File: src/rtl/apu_pkg.sv
// Shared APU constants: default frame-sequencer step counts and mode encoding.
// Pure declarations; no logic, latency or flow control.
package apu_pkg;

   localparam int STEP1_DEF = 7457;
   localparam int STEP2_DEF = 14913;
   localparam int STEP3_DEF = 22371;
   localparam int STEP4_DEF = 29829;
   localparam int STEP5_DEF = 37281;
   localparam int CW_DEF    = 16;

   typedef enum logic {
      MODE_4STEP = 1'b0,
      MODE_5STEP = 1'b1
   } apu_mode_e;

endpackage

File: src/rtl/apu_tick_detect.sv
// Rising-edge detector for the prescaler's apu_clk; tick is combinational, one clk wide.
// No backpressure: every rising edge produces exactly one tick.
module apu_tick_detect (
   input  logic clk,
   input  logic rst_n,
   input  logic apu_clk,
   output logic tick
);

   logic apu_clk_q;

   always_ff @(posedge clk or negedge rst_n) begin
      if (!rst_n) apu_clk_q <= 1'b0;
      else        apu_clk_q <= apu_clk;
   end

   assign tick = apu_clk & ~apu_clk_q;

endmodule

File: src/rtl/apu_frame_sequencer.sv
// APU frame sequencer: counts ticks, issues quarter/half-frame strobes and the frame IRQ.
// Strobes and IRQ are registered one clk after the tick or config write; no backpressure.
module apu_frame_sequencer
   import apu_pkg::*;
#(
   parameter int STEP1 = STEP1_DEF,
   parameter int STEP2 = STEP2_DEF,
   parameter int STEP3 = STEP3_DEF,
   parameter int STEP4 = STEP4_DEF,
   parameter int STEP5 = STEP5_DEF,
   parameter int CW    = CW_DEF
) (
   input  logic       clk,
   input  logic       rst_n,
   input  logic       apu_clk,
   input  logic       cfg_we,
   input  logic       cfg_mode,
   input  logic       cfg_irq_inhibit,
   input  logic       irq_ack,
   output logic       quarter_frame,
   output logic       half_frame,
   output logic       frame_irq,
   output logic [2:0] step
);

   localparam logic [CW-1:0] S1 = CW'(STEP1);
   localparam logic [CW-1:0] S2 = CW'(STEP2);
   localparam logic [CW-1:0] S3 = CW'(STEP3);
   localparam logic [CW-1:0] S4 = CW'(STEP4);
   localparam logic [CW-1:0] S5 = CW'(STEP5);

   logic            tick;
   apu_mode_e       mode_q;
   logic            inhibit_q;
   logic [CW-1:0]   count_q;
   logic [2:0]      step_q;
   logic            quarter_q;
   logic            half_q;
   logic            irq_q;

   logic hit1, hit2, hit3, hit4, hit5;
   logic mode5, at_last, last_ev, irq_set;

   apu_tick_detect u_tick (
      .clk     (clk),
      .rst_n   (rst_n),
      .apu_clk (apu_clk),
      .tick    (tick)
   );

   // Comparators look at the pre-increment count.
   assign hit1    = (count_q == S1);
   assign hit2    = (count_q == S2);
   assign hit3    = (count_q == S3);
   assign hit4    = (count_q == S4);
   assign hit5    = (count_q == S5);
   assign mode5   = (mode_q == MODE_5STEP);
   assign at_last = mode5 ? hit5 : hit4;
   assign last_ev = at_last;
   assign irq_set = tick & hit4 & ~mode5 & ~inhibit_q;

   always_ff @(posedge clk or negedge rst_n) begin
      if (!rst_n) begin
         mode_q    <= MODE_4STEP;
         inhibit_q <= 1'b0;
         count_q   <= '0;
         step_q    <= 3'd0;
         quarter_q <= 1'b0;
         half_q    <= 1'b0;
         irq_q     <= 1'b0;
      end else begin
         quarter_q <= 1'b0;
         half_q    <= 1'b0;
         if (cfg_we) begin
            // A write restarts the frame and swallows any coincident tick.
            mode_q    <= apu_mode_e'(cfg_mode);
            inhibit_q <= cfg_irq_inhibit;
            count_q   <= '0;
            step_q    <= 3'd0;
            if (cfg_irq_inhibit || irq_ack) irq_q <= 1'b0;
            if (cfg_mode) begin
               quarter_q <= 1'b1;
               half_q    <= 1'b1;
            end
         end else begin
            if (tick) begin
               count_q   <= at_last ? '0 : count_q + 1'b1;
               if (at_last)                          step_q <= 3'd0;
               else if (hit1 | hit2 | hit3 | hit4)   step_q <= step_q + 3'd1;
               quarter_q <= hit1 | hit2 | hit3 | last_ev;
               half_q    <= hit2 | last_ev;
            end
            if (irq_set)      irq_q <= 1'b1;
            else if (irq_ack) irq_q <= 1'b0;
         end
      end
   end

   assign quarter_frame = quarter_q;
   assign half_frame    = half_q;
   assign frame_irq     = irq_q;
   assign step          = step_q;

endmodule

File: config.mk
export PLATFORM = ihp-sg13g2
export DESIGN_NAME = apu_frame_sequencer
export DESIGN_NICKNAME = d
export VERILOG_FILES = /design/src/rtl/apu_pkg.sv /design/src/rtl/apu_tick_detect.sv /design/src/rtl/apu_frame_sequencer.sv
export SDC_FILE = /design/constraint.sdc
export NUM_CORES = 1
export LEC_CHECK = 0
export BUFFER_PORTS_ARGS = -buffer_cell sg13g2_buf_2
export CAP_MARGIN = 20
export CORE_MARGIN = 20
export CORE_UTILIZATION = 50
export CTS_CLUSTER_DIAMETER = 50
export DETAILED_ROUTE_END_ITERATION = 8
export PLACE_DENSITY = 0.79
export RECOVER_POWER = 100
export REMOVE_ABC_BUFFERS = 1
export SLEW_MARGIN = 10
export SYNTH_ARGS = -nofsm -noshare
export SYNTH_HDL_FRONTEND = slang
export SYNTH_SLANG_ARGS = --single-unit
export TNS_END_PERCENT = 20
File: constraint.sdc
create_clock -name clk -period 2.25 [get_ports clk]
set_input_delay 0.3375 -clock clk [delete_from_list [all_inputs] [get_ports clk]]
set_output_delay 0.3375 -clock clk [all_outputs]
set_load 0.1 [all_outputs]
Yosys cells after proc, flatten, opt, wreduce, memory -nomap -nowiden
Index checks and enable logic that the tools add are counted.
W data, S select, Z words.
{"block": "classes", "n_shift": 0, "n_div": 0, "magnitude_cmp": 0, "n_reduce_logical": 6, "mul": 0, "n_eq_ne": 6, "mux": 17, "bitwise": 12, "add_sub_neg": 2}
{"op": "$mux W16", "n": 3}
{"op": "$eq A16 B15 Y1 const B", "n": 2}
{"op": "$add A16 B1 Y16 const B", "n": 1}
{"op": "$eq A16 B13 Y1 const B", "n": 1}
{"op": "$eq A16 B14 Y1 const B", "n": 1}
{"op": "$eq A16 B16 Y1 const B", "n": 1}
{"op": "$mux W3", "n": 4}
{"op": "$mux W1", "n": 10}
{"op": "$reduce_bool A3 Y1", "n": 2}
{"op": "$or A1 B1 Y1", "n": 5}
{"op": "$and A1 B1 Y1", "n": 4}
{"op": "$reduce_and A2 Y1", "n": 2}
{"op": "$add A3 B1 Y3 const B", "n": 1}
{"op": "$not A1 Y1", "n": 3}
{"op": "$ne A2 B1 Y1 const B", "n": 1}
{"op": "$reduce_bool A2 Y1", "n": 1}
{"op": "$logic_or A1 B1 Y1", "n": 1}
{"block": "totals", "latch_bits": 0, "out_inout_bits": 6, "n_memories": 0, "ff_bits": 25, "mem_bits_ro": 0, "ram_bits": 0, "input_bits": 7}

Logic depth before layout (Yosys ltp)
Gate-level depths: netlist of the first run.
{"block": "depth", "depth_word": 8, "depth_mapped": 7, "ltp_nobuf": 6}

Cells and area by module
From an unflattened synthesis of the first run, not the netlist that was laid out.
{"block": "hier_totals", "hier_cells": 154, "hier_area_um2": 2469.2}
{"mod": "apu_frame_sequencer", "instances": 1, "area_each_um2": 2407.6, "cells_each": 152}
{"mod": "apu_tick_detect", "instances": 1, "area_each_um2": 61.7, "cells_each": 2}

Worst setup path after synthesis of the first run
Ideal clock, no wire load.
{"block": "synth_path", "path_type": "register to register", "startpoint": "register count_q[5]", "endpoint": "register step_q[1] (netlist: step[1])", "synth_period_minus_slack_ns": 1.236, "setup_ns": 0.122, "required_ns": 2.128, "stages_incl_launch_ff": 7, "slack_ns": 1.014, "t_arrival_ns": 1.113, "path_cell_list": "dfrbpq_1 nor2b_1 nand4_1 nor3_2 a221oi_1 nor3_2 mux2_1"}
{"block": "synth_via", "elab_chain_cells": 6}
{"item": "start, declared", "line": "apu_frame_sequencer.sv:35", "text": "logic [CW-1:0] count_q;"}
{"item": "start signal, assigned", "line": "apu_frame_sequencer.sv:87", "text": "count_q <= at_last ? '0 : count_q + 1'b1;"}
{"item": "$eq A16 B13 Y1 or $eq A16 B14 Y1 (tied branches)", "line": "apu_frame_sequencer.sv:52, apu_frame_sequencer.sv:53"}
{"item": "$or A1 B1 Y1 (3 in series)", "line": "apu_frame_sequencer.sv:89", "text": "else if (hit1 | hit2 | hit3 | hit4) step_q <= step_q + 3'd1;"}
{"item": "$reduce_bool A3 Y1 (no source line)"}
{"item": "$reduce_and A2 Y1 (no source line)"}
{"item": "end signal, assigned", "line": "apu_frame_sequencer.sv:89"}
{"item": "end, declared", "line": "apu_frame_sequencer.sv:36", "text": "logic [2:0] step_q;"}
Parallel ways exist; a longest one is shown, timed or not. The select of a mux whose other input is x is not followed.
A chain may end at the register's enable or synchronous reset.

Worst setup path in the final report of the first run
{"block": "layout_path", "startpoint": "register count_q[5]", "endpoint": "register step_q[2] (netlist: step[2])"}
The elaborated chain is that of the path after synthesis.

==> metrics.txt, run 1 <==
outcome finished clean; starting density of the core 0.545; slowest cell delay on critical path 510 ps; total negative slack for setup checks 0 ps; initial detailed-routing violation count 107; max-cap violations 0; cell type of the slowest stage on the worst timing path sg13g2_nor4_1; Root Buffer Master sg13g2_buf_4; Least-Margin Pin Slew 533 ps; 1st-pass router iterations 4; Cell Rows 18; proportion of synthesized chip area in sequential cells 0.450; width of the die 114 um; class of the most critical hold timing path input port to register; global-route wire length before repair 8220 um; net total in the final layout 209; net switching power 127 uW; number of placed instances with taps included 195; unrepaired setup endpoints after global routing no; power share of the combinational group 0.046; Internal Power 703 uW; global-route congestion overflow total 0; startpoint kind of the worst setup timing path register; GR Util All Layers 0.0579; sequential group share of total power 0.735; clock tree from TritonCTS done; largest driver fanout on the critical path 6; number of buffers on the longest clock path 2; tapcell count 0; Metal3 demand-to-capacity share in global routing 0.0904; latest clock arrival within the worst-skew pair 190 ps; setup slack of the worst register-to-register path 540 ps; terminating pin of the worst hold path u_tick.apu_clk_q; global routing usage on Metal2 0.148; Antenna Violating Nets Remaining 0; non-filler cells in the finished layout 203; Via-to-Cell Ratio 6.87; final design area excluding fillers 0.00290 mm^2; Crit Reg-Reg Endpoint step[2]; clk slew on worst S/H paths 50 ps; Final setup violation count 0; count of clock tree sinks 25; Die Area 0.0129 mm^2; Netlist cell types 29; switching portion of total power 0.153; clock power share 0.219; hold depth 1; number of global-route vias before repair 1366; worst min-delay path startpoint apu_clk; H-Tree Depth 2; buffers added on ports 12; smallest setup slack after layout 544 ps; number of slew-limit violations in the final report 0; max-fanout violation count 0; list of cells traversed by the critical path nor2b_1 -> nand4_1 -> nor4_1 -> nor2_1 -> o21ai_1 -> a21oi_1; placed inst area 0.00286 mm^2; FF-to-FF Start count_q[5]; grt Metal4 use 0.000379; power density over the cells 286 mW/mm^2; Avg Synthesized Cell Area 15.5 um^2; post-detail-place hpwl 3980 um; category of the critical setup timing path register to register; most frequent standard cell in the layout excluding fill and tap cells sg13g2_dfrbpq_1; #FFs+latches synth 25; hold slack 259 ps; Arr. time, crit path 1780 ps; Hold Fails Final Rpt 0; area of the core 0.00500 mm^2; min Tclk post-route 1710 ps; boundary pin count 13; post-CTS setup repair buffer count 0; average wire per cell in the routed design 24.7 um; post-route fraction of the period consumed by the critical path 0.758; worst setup timing slack at the placement stage 783 ps; cell count after synthesis 176; cells resized by post-CTS repair 0; y dimension of the die 114 um; achievable frequency 586 MHz; slew margin rel. 0.788; area delta synth->final 6.73%; fraction of final layout cells with drive strength greater than 1 0.0493; Critical Path End Type register; initial antenna violation count 0; layer with the highest usage after global routing Metal2; Post-CTS Hold Fix Bufs 0; number of diodes 0; clock buffers created by TritonCTS 5; remaining design rule violation count 0; Fin Clk Skew 2.09 ps; final RePlAce weighted congestion 0.507; most used cells in the layout excluding fill and tap cells 25 x sg13g2_dfrbpq_1, 21 x sg13g2_buf_1, 19 x sg13g2_nor2_1; WP data required 2330 ps; combined area of all synthesized cells 0.00272 mm^2; reported leakage power 0.142 uW; warning count from the yosys run 1; depth of the worst register-to-register path 6; Total Wirelength 5010 um; vias post-DR 1394; maximum number of pins on one net before global-route repair 9; worst voltage drop across the vdd grid 0.00144 V
-- per-stage QoR --
| stage | utilization | total power (uW) |
|---|---|---|
| after floorplan | - | 637 |
| after global placement | 0.572 | 657 |
| after detailed placement | 0.572 | 658 |
| after CTS | 0.590 | 836 |
| after global routing | 0.581 | 858 |
| final | 0.581 | 831 |
-- kinds of logic after synthesis --
| family | Yosys count | share of synthesized area |
|---|---|---|
| and+or+nand+nor | 93 | 0.335 |
| buffers and inverters | 14 | 0.0400 |
| xor gates and xnor gates | 7 | 0.0373 |
| AOI/OAI and AO/OA | 35 | 0.125 |
| DFF | 25 | 0.450 |
| muxes | 2 | 0.0133 |
-- power groups by stage --
stage	Clock (uW)	Combinational [uW]	Sequential, uW
2_1_floorplan	0	12.3	625
3_3_place_gp	0	38.6	619
3_5_place_dp	0	39.1	619
4_1_cts	186	39.3	611
5_1_grt	206	41.8	610
6_report	182	37.9	611
-- registers in the layout, indices dropped and copies added (netlist names) --
register and flops:
count_q 16, frame_irq 1, half_frame 1, inhibit_q 1
mode5 1, quarter_frame 1, step 3, u_tick.apu_clk_q 1
-- critical path: cells and delay by family (launching register included) --
family | cells | cell delay [ps]
simple gates | 4 | 1140
flops | 1 | 240
compound gates | 2 | 200
-- per-layer routing --
metal	wire, um	vias up
Metal1	-	699
Metal2	2480	628
Metal3	2230	63
Metal4	258	4
Metal5	30	-
-- worst max-delay path by stage --
| stage | start | to | slack (ps) | depth (start not counted) |
|---|---|---|---|---|
| 3_5_place_dp | count_q[5] | step[2] | 780 | 6 |
| 2_1_floorplan | count_q[5] | step[1] | 1010 | 6 |
| 4_1_cts | count_q[5] | step[2] | 770 | 6 |
| 5_1_grt | count_q[5] | step[2] | 430 | 6 |
| 6_report | count_q[5] | step[2] | 540 | 6 |
| 3_3_place_gp | count_q[5] | count_q[13] | 870 | 6 |
-- cell usage after synthesis --
cell / count / area (um^2)
sg13g2_dfrbpq_1: 25 / 1220
sg13g2_nor2_1: 19 / 138
sg13g2_o21ai_1: 18 / 163
sg13g2_a21oi_1: 12 / 109
sg13g2_nor3_1: 10 / 90.7
sg13g2_inv_1: 9 / 49.0
sg13g2_nor2b_1: 9 / 81.6
sg13g2_nand2_1: 8 / 58.1
sg13g2_nand3_1: 8 / 72.6
sg13g2_nand3b_1: 8 / 102
sg13g2_nand4_1: 8 / 87.1
sg13g2_and2_1: 5 / 45.4
sg13g2_nand2b_1: 4 / 36.3
sg13g2_xnor2_1: 4 / 58.1
sg13g2_a221oi_1: 3 / 43.5
sg13g2_buf_1: 3 / 21.8
sg13g2_nor3_2: 3 / 49.0
sg13g2_xor2_1: 3 / 43.5
sg13g2_mux2_1: 2 / 36.3
sg13g2_nor4_1: 2 / 21.8
sg13g2_nor4_2: 2 / 43.5
sg13g2_or2_1: 2 / 18.1
sg13g2_or3_1: 2 / 25.4
sg13g2_or4_1: 2 / 29.0
sg13g2_a21o_1: 1 / 12.7
sg13g2_a22oi_1: 1 / 10.8
sg13g2_and3_1: 1 / 12.7
sg13g2_buf_4: 1 / 14.5
sg13g2_buf_8: 1 / 23.6
-- cell type report --
cell class              instances  area, um^2
clock buffers                   5        72.6
flip-flops and latches         25        1220
fillers                       273        2090
clock inverters                 3        16.3
inverters                       9        49.0
repair buffers                 24         180
multi-input cells             137        1360
Note: power is estimated with default switching activity, not from simulation.
==> inputs of run 2 (changes only) <==
Settings changed: PLACE_DENSITY 0.79 to 0.82.
Clock period 2.25 ns to 1.45 ns, I/O delays scaled along.
==> run 2 against run 1 <==
Wire length is 9.6% higher. Critical path type unchanged. Clock power up 56%. Clock skew rose by 2.1 ps. Critical endpoint is now count_q[15].
==> metrics.txt, run 2 (synthesis results as in run 1) <==
smallest setup slack after layout 37.6 ps (-506 ps); starting density of the core 0.545 (unchanged); area delta synth->final 11.7%; GR Util All Layers 0.0616 (+0.00367); WP data required 1530 ps (-800 ps); Metal4 WL post-DR 479 um (+86%); Filler Cell Count 261 (-4.4%); worst setup timing slack at the placement stage 81.0 ps (-702 ps); category of the critical setup timing path register to register; post-detail-place hpwl 4160 um (+4.5%); Final setup violation count 0 (unchanged); slowest cell delay on critical path 250 ps (-260 ps); Fin Clk Skew 4.23 ps (+2.14 ps); 1st-pass router iterations 4 (unchanged); cell type of the slowest stage on the worst timing path sg13g2_dfrbpq_1; Die Area 0.0129 mm^2 (unchanged); number of diodes 0 (unchanged); Critical Path End Type register; Cell Rows 18 (unchanged); most frequent standard cell in the layout excluding fill and tap cells sg13g2_buf_1; startpoint kind of the worst setup timing path register; Antenna Violating Nets Remaining 0 (unchanged); vias post-DR 1483 (+6.4%); clock buffers created by TritonCTS 5 (unchanged); width of the die 114 um (unchanged); remaining design rule violation count 0 (unchanged); final RePlAce weighted congestion 0.474 (-6.5%); Hold Fails Final Rpt 0 (unchanged); clock tree from TritonCTS done; number of slew-limit violations in the final report 0 (unchanged); H-Tree Depth 2 (unchanged); maximum number of pins on one net before global-route repair 9 (unchanged); count of clock tree sinks 25 (unchanged); class of the most critical hold timing path input port to register; Routed Metal2 length 2800 um (+13%); latest clock arrival within the worst-skew pair 190 ps (about the same); buffers added on ports 12 (unchanged); worst voltage drop across the vdd grid 0.00441 V (+210%); most used cells in the layout excluding fill and tap cells 28 x sg13g2_buf_1, 25 x sg13g2_dfrbpq_1, 19 x sg13g2_nor2_1; final design area excluding fillers 0.00304 mm^2 (+4.6%); outcome finished clean; fraction of final layout cells with drive strength greater than 1 0.0798 (+0.0306); Total Wirelength 5490 um (+9.6%); list of cells traversed by the critical path nand4_1 -> buf_1 -> nor4_2 -> and3_1 -> nor3_1 -> o21ai_1 -> a21oi_1; achievable frequency 708 MHz (+21%); y dimension of the die 114 um (unchanged); placed inst area 0.00293 mm^2 (+2.4%); Arr. time, crit path 1490 ps (-290 ps); reported leakage power 0.136 uW (-4.1%); cell class contributing the biggest share of worst-path delay simple AND/OR/NAND/NOR gates; routed wl Metal3 2170 um (-2.7%); max-cap violations 0 (unchanged); Least-Margin Pin Slew 425 ps (-107 ps); post-route fraction of the period consumed by the critical path 0.974 (+0.216); global-route wire length before repair 8730 um (+6.2%); Buf/Inv on CP 1 (+1); tapcell count 0 (unchanged); global-route congestion overflow total 0 (unchanged); average wire per cell in the routed design 25.8 um (+4.5%); largest driver fanout on the critical path 6 (unchanged); Top reg by flops count_q; power density over the cells 426 mW/mm^2 (+49%); Via-to-Cell Ratio 6.96 (+1.4%); min Tclk post-route 1410 ps (-294 ps); initial detailed-routing violation count 145 (+36%); clk slew on worst S/H paths 50 ps (about the same); area of the core 0.00500 mm^2 (unchanged); Post-CTS Hold Fix Bufs 0 (unchanged); number of buffers on the longest clock path 2 (unchanged); max-fanout violation count 0 (unchanged); boundary pin count 13 (unchanged); initial antenna violation count 0 (unchanged); number of global-route vias before repair 1387 (+1.5%); slew margin rel. 0.830 (+0.0428); Root Buffer Master sg13g2_buf_4; number of flip-flops in the largest register 16 (unchanged); net total in the final layout 219 (+4.8%)
[run 2: area by class of cell]
| type | count | area [um^2] | share of cell area |
|---|---|---|---|
| clock inverter | 3 | 16.3 | 0.00537 |
| sequential | 25 | 1220 | 0.403 |
| inverter | 9 | 49.0 | 0.0161 |
| multi-input combinational | 137 | 1400 | 0.460 |
| clock buffer | 5 | 72.6 | 0.0239 |
| timing repair buffer | 34 | 278 | 0.0913 |
[run 2: per-layer routing]
| layer | vias up | share of wire | global-route usage |
|---|---|---|---|
| Metal5 | - | 0.0058 | 0 |
| Metal4 | 4 | 0.087 | 0.00227 |
| Metal3 | 85 | 0.40 | 0.0864 |
| Metal2 | 673 | 0.51 | 0.169 |
| Metal1 | 721 | - | - |
[run 2: worst paths after layout]
path | start | to | depth (start not counted) | slack (ps)
min | apu_clk | u_tick.apu_clk_q | 1 | 120
min reg2reg | inhibit_q | inhibit_q | 1 | 330
min in group asynchronous | rst_n | count_q[15] | 1 | 340
max reg2reg | count_q[0] | count_q[15] | 7 | 40
max in group asynchronous | rst_n | count_q[5] | 2 | 800
max | count_q[0] | count_q[15] | 7 | 40
[run 2: through the flow]
stage / utilization / hold WS, ps / std cells / setup TNS, ps / total power [uW]
2_1_floorplan: - / 250 / 171 / 0 / 988
3_3_place_gp: 0.586 / 302 / 202 / 0 / 1020
3_5_place_dp: 0.586 / 318 / 202 / 0 / 1020
4_1_cts: 0.603 / 116 / 210 / 0 / 1300
5_1_grt: 0.608 / 120 / 213 / -4.46 / 1330
6_report: 0.608 / 124 / 213 / 0 / 1290
[run 2: repair_timing]
action / 4_1_cts / 5_1_grt
endpoints found under the setup margin: 0 / 10
setup buffers: 0 / 3
resized for setup: 0 / 2
[run 2: power by group]
group | internal, uW | switching [uW]
Combinational | 18.1 | 44.4
Sequential | 940 | 7.71
Clock | 134 | 150
==> inputs of run 3 (changes only) <==
==> constraint.sdc (replaced) <==
create_clock -name clk -period 1.45 [get_ports clk]
set_input_delay 0.0725 -clock clk [delete_from_list [all_inputs] [get_ports clk]]
set_output_delay 0.0725 -clock clk [all_outputs]
set_load 0.1 [all_outputs]
==> run 3 against run 2 <==
Clock power rose by 3%. Flip-flop and latch count stayed put. Via count grew 1.2%. Die area unchanged. Register-to-register slack better by 20 ps. Clock skew increased by 4.5 ps. Count of clock-buffer cells in the layout unchanged. Worst hold slack got worse by 51 ps. Combinational power is 3.8% higher. Worst setup slack better by 21 ps. Critical path type unchanged.
==> metrics.txt, run 3 (synthesis results as in run 1) <==
Least-Margin Pin Slew 423 ps (-2.51 ps); maximum number of pins on one net before global-route repair 9 (unchanged); number of diodes 0 (unchanged); initial antenna violation count 0 (unchanged); vias post-DR 1501 (+1.2%); Die Area 0.0129 mm^2 (unchanged); Total Wirelength 5580 um (+1.7%); reported leakage power 0.137 uW (+0.81%); post-route fraction of the period consumed by the critical path 0.960 (-0.0145); number of slew-limit violations in the final report 0 (unchanged); buffers added on ports 12 (unchanged); clk slew on worst S/H paths 50 ps (about the same); achievable frequency 719 MHz (+1.5%); max-fanout violation count 0 (unchanged); final design area excluding fillers 0.00304 mm^2 (-0.12%); Antenna Violating Nets Remaining 0 (unchanged); slew margin rel. 0.831 (+0.00100); outcome finished clean; startpoint kind of the worst setup timing path register; y dimension of the die 114 um (unchanged); placed inst area 0.00291 mm^2 (-0.56%); area delta synth->final 11.5%; clock tree from TritonCTS done; Cell Rows 18 (unchanged); Hold Fails Final Rpt 0 (unchanged); global-route congestion overflow total 0 (unchanged); average wire per cell in the routed design 26.5 um (+2.7%); number of flip-flops in the largest register 16 (unchanged); Metal4 WL post-DR 440 um (-8.1%); width of the die 114 um (unchanged); net total in the final layout 217 (-0.91%); area of combinational cells with multiple inputs 0.00141 mm^2 (+0.78%); final RePlAce weighted congestion 0.477 (+0.61%); number of buffers on the longest clock path 2 (unchanged); tapcell count 0 (unchanged); category of the critical setup timing path register to register; power density over the cells 430 mW/mm^2 (+0.94%); count of clock tree sinks 25 (unchanged); boundary pin count 13 (unchanged); WP data required 1540 ps (about the same); largest driver fanout on the critical path 5 (-1); remaining design rule violation count 0 (unchanged); total power consumption of the routed design 1300 uW (+0.82%); Final setup violation count 0 (unchanged); Filler Cell Count 265 (+1.5%); latest clock arrival within the worst-skew pair 200 ps (about the same); class of the most critical hold timing path input port to register; starting density of the core 0.545 (unchanged); min Tclk post-route 1390 ps (-21.1 ps); storage element area 0.00122 mm^2 (unchanged); initial detailed-routing violation count 107 (-26%); Routed Metal2 length 2870 um (+2.3%); area of the core 0.00500 mm^2 (unchanged); 1st-pass router iterations 4 (unchanged); Top reg by flops count_q; Root Buffer Master sg13g2_buf_4; Via-to-Cell Ratio 7.11 (+2.2%); Critical Path End Type register; depth of the worst register-to-register path 7 (unchanged); clock buffers created by TritonCTS 5 (unchanged); number of global-route vias before repair 1421 (+2.5%); global-route wire length before repair 8890 um (+1.9%); Fin Clk Skew 8.73 ps (+4.50 ps); Arr. time, crit path 1480 ps (about the same); fraction of final layout cells with drive strength greater than 1 0.0758 (-0.00398); max-cap violations 0 (unchanged); most frequent standard cell in the layout excluding fill and tap cells sg13g2_buf_1; hold depth 3 (+2); GR Util All Layers 0.0627 (+0.00114); H-Tree Depth 2 (unchanged); routed wl Metal3 2280 um (+4.7%); worst voltage drop across the vdd grid 0.00309 V (-30%); most used cells in the layout excluding fill and tap cells 27 x sg13g2_buf_1, 25 x sg13g2_dfrbpq_1, 19 x sg13g2_nor2_1; post-detail-place hpwl 4280 um (+2.8%)
## run 3: cell types whose count changed in the layout (fill, tap and decap cells not counted), sizes merged
| cell | delta |
|---|---|
| buf | -3 |
| dlygate4sd3 | +1 |
## run 3: final timing paths
| check | start | endpoint | slack [ps] |
|---|---|---|---|
| max | count_q[5] | step[1] | 60 |
| min | cfg_mode | mode5 | 70 |
| max reg2reg | count_q[5] | step[1] | 60 |
| min reg2reg | step[2] | step[2] | 330 |
| max in group asynchronous | rst_n | count_q[14] | 980 |
| min in group asynchronous | rst_n | count_q[15] | 140 |
## run 3: per-layer routing
metal / share of wire / vias to the layer above / GRT usage
Metal1: - / 718 / -
Metal2: 0.51 / 704 / 0.164
Metal3: 0.41 / 79 / 0.0938
Metal4: 0.079 / 0 / 0.00227
Metal5: 0 / - / 0
## run 3: layout make-up
class / count / area share
repair buffers: 32 / 0.0867
multi-input cells: 137 / 0.464
inverters: 9 / 0.0161
flip-flops and latches: 25 / 0.403
clock inverters: 3 / 0.00538
clock buffers: 5 / 0.0239
## run 3: stage by stage
stage	cells	util	hold slack, ps	worst slack [ps]	setup TNS, ps
finish	211	0.607	73.5	58.6	0
global placement	200	0.582	175	130	0
global route	211	0.607	62.7	-57.8	-295
detailed placement	200	0.582	178	103	0
floorplan	171	-	105	210	0
CTS	209	0.603	62.1	77.9	0
## run 3: power by group
part / internal, uW / switching [uW]
Clock: 134 / 158
Sequential: 940 / 7.78
Combinational: 19.2 / 45.7
Total: 1090 / 212
## run 3: worst max-delay path: stages (launching register included)
cell and delay, ps:
sg13g2_dfrbpq_1 240, sg13g2_nor2b_1 140, sg13g2_nand4_1 130, sg13g2_buf_1 150, sg13g2_nor3_2 140, sg13g2_a221oi_1 190, sg13g2_nor3_2 110, sg13g2_mux2_1 170
## run 3: what timing repair did
item,in CTS,in global routing
hold buffers,1,0
endpoints found under the hold margin,1,0
setup buffers,0,2
setup endpoints to repair,0,5
gates resized for setup,0,2
